[config.mk]
export PLATFORM = asap7
export DESIGN_NAME = if_id_skid_reg
export DESIGN_NICKNAME = d
export VERILOG_FILES = /design/src/rtl/if_id_skid_reg.sv
export SDC_FILE = /design/constraint.sdc
export NUM_CORES = 1
export LEC_CHECK = 0
export BUFFER_PORTS_ARGS = -buffer_cell BUFx2_ASAP7_75t_R
export CORE_MARGIN = 2
export CORE_UTILIZATION = 40
export CORNER = TC
export CTS_CLUSTER_SIZE = 30
export DETAILED_ROUTE_END_ITERATION = 8
export PLACE_DENSITY = 0.74
export RECOVER_POWER = 100
export SLEW_MARGIN = 10
export SYNTH_ARGS = -nofsm -noshare
export SYNTH_HDL_FRONTEND = slang
export SYNTH_SLANG_ARGS = --single-unit
export TNS_END_PERCENT = 30
[constraint.sdc]
# times in ps, capacitances in fF
create_clock -name clk -period 280 [get_ports clk]
set_clock_uncertainty 20 [all_clocks]
set_input_delay 0 -clock clk [delete_from_list [all_inputs] [get_ports clk]]
set_output_delay 0 -clock clk [all_outputs]
set_load 3 [all_outputs]
[src/rtl/if_id_skid_reg.sv]
// IF/ID pipeline register with one-entry skid buffer; ready/valid on both sides, fully registered outputs.
// Optional synchronous flush port enabled by defining IFID_FLUSH_EN.
module if_id_skid_reg #(
  parameter int XLEN = 32
) (
  input  logic            clk,
  input  logic            rst,
`ifdef IFID_FLUSH_EN
  input  logic            flush,
`endif
  input  logic            in_valid,
  output logic            in_ready,
  input  logic [XLEN-1:0] in_pc,
  input  logic [XLEN-1:0] in_inst,
  output logic            out_valid,
  input  logic            out_ready,
  output logic [XLEN-1:0] out_pc,
  output logic [XLEN-1:0] out_inst
);

  // state | meaning
  // EMPTY | no entries held
  // BUSY  | main register holds the only entry
  // FULL  | main holds the oldest entry, skid holds the next one
  typedef enum logic [1:0] {EMPTY, BUSY, FULL} state_t;

  state_t          state_q, state_d;
  logic [XLEN-1:0] main_pc_q, main_pc_d;
  logic [XLEN-1:0] main_inst_q, main_inst_d;
  logic [XLEN-1:0] skid_pc_q, skid_pc_d;
  logic [XLEN-1:0] skid_inst_q, skid_inst_d;
  logic            flush_w;
  logic            in_hs;
  logic            out_hs;

`ifdef IFID_FLUSH_EN
  assign flush_w = flush;
`else
  assign flush_w = 1'b0;
`endif

  assign in_ready  = (state_q != FULL);
  assign out_valid = (state_q != EMPTY);
  assign out_pc    = main_pc_q;
  assign out_inst  = main_inst_q;
  assign in_hs     = in_valid && in_ready;
  assign out_hs    = out_valid && out_ready;

  always_comb begin
    state_d     = state_q;
    main_pc_d   = main_pc_q;
    main_inst_d = main_inst_q;
    skid_pc_d   = skid_pc_q;
    skid_inst_d = skid_inst_q;
    unique case (state_q)
      EMPTY: begin
        if (in_hs) begin
          main_pc_d   = in_pc;
          main_inst_d = in_inst;
          state_d     = BUSY;
        end
      end
      BUSY: begin
        if (in_hs && out_hs) begin
          main_pc_d   = in_pc;
          main_inst_d = in_inst;
        end else if (in_hs) begin
          skid_pc_d   = in_pc;
          skid_inst_d = in_inst;
          state_d     = FULL;
        end else if (out_hs) begin
          state_d = EMPTY;
        end
      end
      FULL: begin
        if (out_ready) begin
          main_pc_d   = skid_pc_q;
          main_inst_d = skid_inst_q;
          state_d     = BUSY;
        end
      end
      default: state_d = EMPTY;
    endcase
    // Flush clears occupancy only; data registers keep their contents.
    if (flush_w) begin
      state_d     = EMPTY;
      main_pc_d   = main_pc_q;
      main_inst_d = main_inst_q;
      skid_pc_d   = skid_pc_q;
      skid_inst_d = skid_inst_q;
    end
  end

  always_ff @(posedge clk or negedge rst) begin
    if (!rst) begin
      state_q     <= EMPTY;
      main_pc_q   <= '0;
      main_inst_q <= '0;
      skid_pc_q   <= '0;
      skid_inst_q <= '0;
    end else begin
      state_q     <= state_d;
      main_pc_q   <= main_pc_d;
      main_inst_q <= main_inst_d;
      skid_pc_q   <= skid_pc_d;
      skid_inst_q <= skid_inst_d;
    end
  end

endmodule

* Word level (Yosys, flattened, before mapping) *
Cells that the tools add are included.
Widths: inputs -> output; s select.

operators by class
  equal/unequal tests = 8
  multiplexer cells = 14
  bitwise logic cells = 1
  reduce and logical (&&, ||, !) cells = 9

operators by type and width
  operator            number
  $mux 32             6
  $pmux 32 s3         2
  $mux 2              5
  $ne 2x2->1 const B  5
  $reduce_and 4->1    2
  $pmux 2 s3          1
  $logic_and 1x1->1   3
  $ne 3x3->1 const B  1
  $reduce_and 3->1    1
  $reduce_bool 3->1   1
  $eq 2x1->1 const B  1
  $eq 2x2->1 const B  1
  $logic_not 2->1     1
  $reduce_bool 2->1   1
  $not 1->1           1

word-level totals
  register bits = 130
  output and inout bits = 66
  logic and storage cells = 37

* Longest topological paths before layout *
  depth in word-level cells = 6
  depth in mapped cells = 6
  mapped depth without buffers = 3

* Worst setup path after synthesis *
OpenSTA, ideal clock, no wires.

  path kind = flip-flop to flip-flop
  from = reg state_q[1]
  to = reg main_inst_q[0] (netlist: out_inst[0])
  library setup time = 19.0 ps
  arrival time = 237.7 ps
  required time = 241.0 ps
  slack = 3.3 ps
  stages on the path, launching flop included = 5
  period minus slack after synthesis = 276.7 ps
  cells stage by stage = DFFASRHQNx1 > OA211x2 > AOI21x1 > BUFx6f > OA31x2

on the way
  cells in the longest elaborated chain, start to end = 5
  elaborated cells between the ends (all ways) = 14

RTL lines
  element                                                 line    text
  start: declaration                                      27      state_t state_q, state_d;
  start signal: assignment                                102     state_q <= state_d;
  $ne 2x2->1 / $reduce_bool 2->1 (equally long branches)  42, 43
  $logic_and 1x1->1 (on tied branches)                    46, 47
  $logic_and 1x1->1                                       64      if (in_hs && out_hs) begin
  $ne 2x2->1 (no source line)                             n/a
  $reduce_and 4->1 (no source line)                       n/a
  end signal: assignment                                  104     main_inst_q <= main_inst_d;
  end: declaration                                        29      logic [XLEN-1:0] main_inst_q, main_inst_d;

Parallel ways exist; a longest one is shown, timed or not.
A chain may end at the register's enable or synchronous reset.

* Worst setup path after layout *
  from = reg state_q[1]
  to = reg main_inst_q[16] (netlist: out_inst[16])

The elaborated chain is that of the path after synthesis.

==> impl_metrics.env <==
export IMPL_clk_latency_ps=87
export IMPL_growth_of_design_area_from_synthesis_to_finish_pct=43.9
export IMPL_cp_num_cells=5
export IMPL_synthArstFlopShare_pct=100
export IMPL_via_count_of_the_first_global_routing_pass=8567
export IMPL_path_buf_inv=3
export IMPL_endpoint_type_of_the_worst_setup_path="flip-flop"
export IMPL_cts_buffers_inserted=17
export IMPL_detailedRoute_firstPassIterationCount=4
export IMPL_remaining_drc_errors=0
export IMPL_crit_fanout=40
export IMPL_leakagePower_nw=116
export IMPL_tot_gr_track_use_pct=8.15
export IMPL_critical_path_required_ps=326
export IMPL_clock_tree_from_tritoncts="built"
export IMPL_syn_avg_cell_area_um2=0.156
export IMPL_setup_repair_after_global_routing_missed_its_margin="true"
export IMPL_maxCapViolations=0
export IMPL_cts_sink_count=130
export IMPL_die_width_um=20.9
export IMPL_seqCellArea_um2=49.3
export IMPL_clk_pin_slew_ps=15
export IMPL_maxSlewViolCount=0
export IMPL_netlist_top_cells_area="DFFASRHQNx1_ASAP7_75t_R (43%), AO211x2_ASAP7_75t_R (13%), OA31x2_ASAP7_75t_R (12%)"
export IMPL_grt_first_pass_wirelength_um=4610
export IMPL_finish_net_count=1382
export IMPL_finalHoldViolCount=6
export IMPL_grt_max_degree=67
export IMPL_port_buffers=133
export IMPL_rr_worst_depth=5
export IMPL_cts_root_buf="BUFx4_ASAP7_75t_R"
export IMPL_final_antenna_net_count=0
export IMPL_setup_violations=13
export IMPL_finalWirelength_um=3230
export IMPL_num_vias=9920
export IMPL_effective_utilization_at_floorplan_pct=40.6
export IMPL_wl_per_cell_um=2.23
export IMPL_path_class="flip-flop to flip-flop"
export IMPL_multi_input_comb_area_um2=53.8
export IMPL_syn_instance_count=735
export IMPL_finalWorstSetupSlack_ps=-9.96
export IMPL_timing_critical_path_max_delay_family="buffers and inverters"
export IMPL_design_die_area_um2=438
export IMPL_die_height_um=20.9
export IMPL_synthFlopType="DFFASRHQNx1_ASAP7_75t_R"
export IMPL_ys_types=18
export IMPL_antennaDiodeCount=0
export IMPL_fraction_of_the_core_area_covered_by_cells_at_the_end_of_the_flow_pct=58.5
export IMPL_fp_coreArea_um2=282
export IMPL_max_slew_margin_pct=31.6
export IMPL_failed_checks="negative hold slack, negative setup slack"
export IMPL_dp_final_hpwl_um=1770
export IMPL_ir_worst_vdd_uv=5280
export IMPL_cp_cell_sequence="BUFx3 > INVx4 > BUFx24 > AO211x2 > OA31x2"
export IMPL_worst_hold_slack_ps=-5.85
export IMPL_tightestPinTransition_ps=219
export IMPL_cp_start_kind="flip-flop"
export IMPL_io_pins=134
export IMPL_gpl_final_weighted_congestion=0.551
export IMPL_post_synth_top_area_fraction_pct=43.0
export IMPL_fmax_ghz=3.45
export IMPL_placementRows=62
export IMPL_synth_top_area_cell="DFFASRHQNx1_ASAP7_75t_R"
export IMPL_fin_crit_sh_pct=104
export IMPL_power_per_cell_area_mw_per_mm2=15800
export IMPL_clock_tree_buffer_depth=2
export IMPL_delay_of_the_slowest_cell_on_the_worst_path_ps=60
export IMPL_period_minus_slack_ps=290
export IMPL_overflow=0
export IMPL_synth_warnings=1
export IMPL_n_fill_cell=1216
export IMPL_worstPathArrival_ps=336
export IMPL_placed_cells_incl_taps=1070
export IMPL_syn_area_um2=115
export IMPL_synth_top_cells_by_count="INVx1_ASAP7_75t_R (131), DFFASRHQNx1_ASAP7_75t_R (130), AND3x1_ASAP7_75t_R (128)"
export IMPL_cts_htree_levels=4
export IMPL_drt_vias_per_instance=6.84
export IMPL_ys_seq_area_share_pct=43.0
export IMPL_critical_path_slowest_cell="DFFASRHQNx1_ASAP7_75t_R"
export IMPL_ys_ff_latch=130
export IMPL_instances_no_fill=1451
export IMPL_post_route_cells_drive_above_1_share_pct=55.8
export IMPL_status="finished with violations"
export IMPL_most_instantiated_library_cell_after_synthesis="INVx1_ASAP7_75t_R"
export IMPL_hp_class="primary input to async pin"
export IMPL_dr_first_iter_drc_count=176
per-stage QoR:
step	cell area (um2)	worst slack [ps]	hold slack, ps	TNS, ps	total power, mW
2_1_floorplan	120	3.33	-41.2	0	1.63
3_3_place_gp	132	12.6	0.654	0	1.84
3_5_place_dp	132	8.04	1.10	0	1.85
4_1_cts	156	-0.940	-55.3	-6.15	2.54
5_1_grt	165	-8.09	-0.872	-64.2	2.68
6_report	165	-9.96	-5.85	-80.3	2.61
layout make-up:
| class | count | share of cell area [%] |
|---|---|---|
| Multi-Input combinational cell | 397 | 32.6 |
| Sequential cell | 130 | 29.9 |
| Timing Repair Buffer | 507 | 25.0 |
| Inverter | 131 | 3.56 |
| Tie cell | 130 | 3.45 |
| Clock buffer | 27 | 3.10 |
| Tap cell | 124 | 2.19 |
| Clock inverter | 5 | 0.230 |
worst register-to-register path, stage by stage (launching register included):
cell	delay [ps]
DFFASRHQNx1_ASAP7_75t_R	60
BUFx3_ASAP7_75t_R	30
INVx4_ASAP7_75t_R	25
BUFx24_ASAP7_75t_R	36
AO211x2_ASAP7_75t_R	70
OA31x2_ASAP7_75t_R	29
sequential cells by signal (all words and copies together) (netlist names):
name and count:
state_q 2, skid_inst_q 32, out_pc 32, out_inst 32, skid_pc_q 32
placed cells by master, fill, tap and decap left out, drive strengths merged:
cell,synthesis,final
BUF,76,534
INV,131,136
DFFASRHQN,130,130
TIEHI,1,130
AND3,128,128
AO21,66,66
OA21,64,64
AO211,64,64
OA31,64,64
NAND2,3,3
AND2,3,3
NOR2,1,1
AO22,1,1
OA211,1,1
AOI21,1,1
OAI21,1,1
what timing repair did:
item	in CTS	in global routing
setup buffers	6	3
hold buffers	224	110
cloned	4	2
resized for setup	30	17
pin swaps	0	12
endpoints found under the hold margin	260	89
setup endpoints to repair	2	129
metal layers:
| metal | vias up | global-route usage, % | wire length [um] |
|---|---|---|---|
| M1 | 3556 | - | - |
| M5 | 0 | 2.64 | 160 |
| M7 | - | 0 | 0 |
| M2 | 5337 | 16.9 | 1010 |
| M3 | 865 | 18.0 | 1710 |
| M6 | 0 | 0 | 0 |
| M4 | 162 | 1.89 | 352 |
cells by family (layout without fill, tap and decap cells):
family,after synthesis,after routing,share of synthesized area [%]
AO/OA/AOI/OAI,262,262,36.4
buffers and inverters,207,670,10.3
AND/OR/NAND/NOR,135,135,10.3
flip-flops,130,130,43.0
other,1,130,0.0382
path summary, 6_finish.rpt:
kind	startpoint	endpoint	slack (ps)
setup / recovery	state_q[1]	out_inst[16]	-10
hold / removal	rst	out_inst[8]	-6
setup reg to reg	state_q[1]	out_inst[16]	-10
hold reg to reg	skid_pc_q[25]	skid_pc_q[25]	50
max in group asynchronous	rst	out_pc[30]	59
min in group clk	in_valid	state_q[1]	-0.6
power breakdown:
part	switching (mW)	internal (mW)
logic	0.603	0.545
clock network	0.228	0.379
registers	0.0588	0.792
Power figures use the tool's default switching activity.
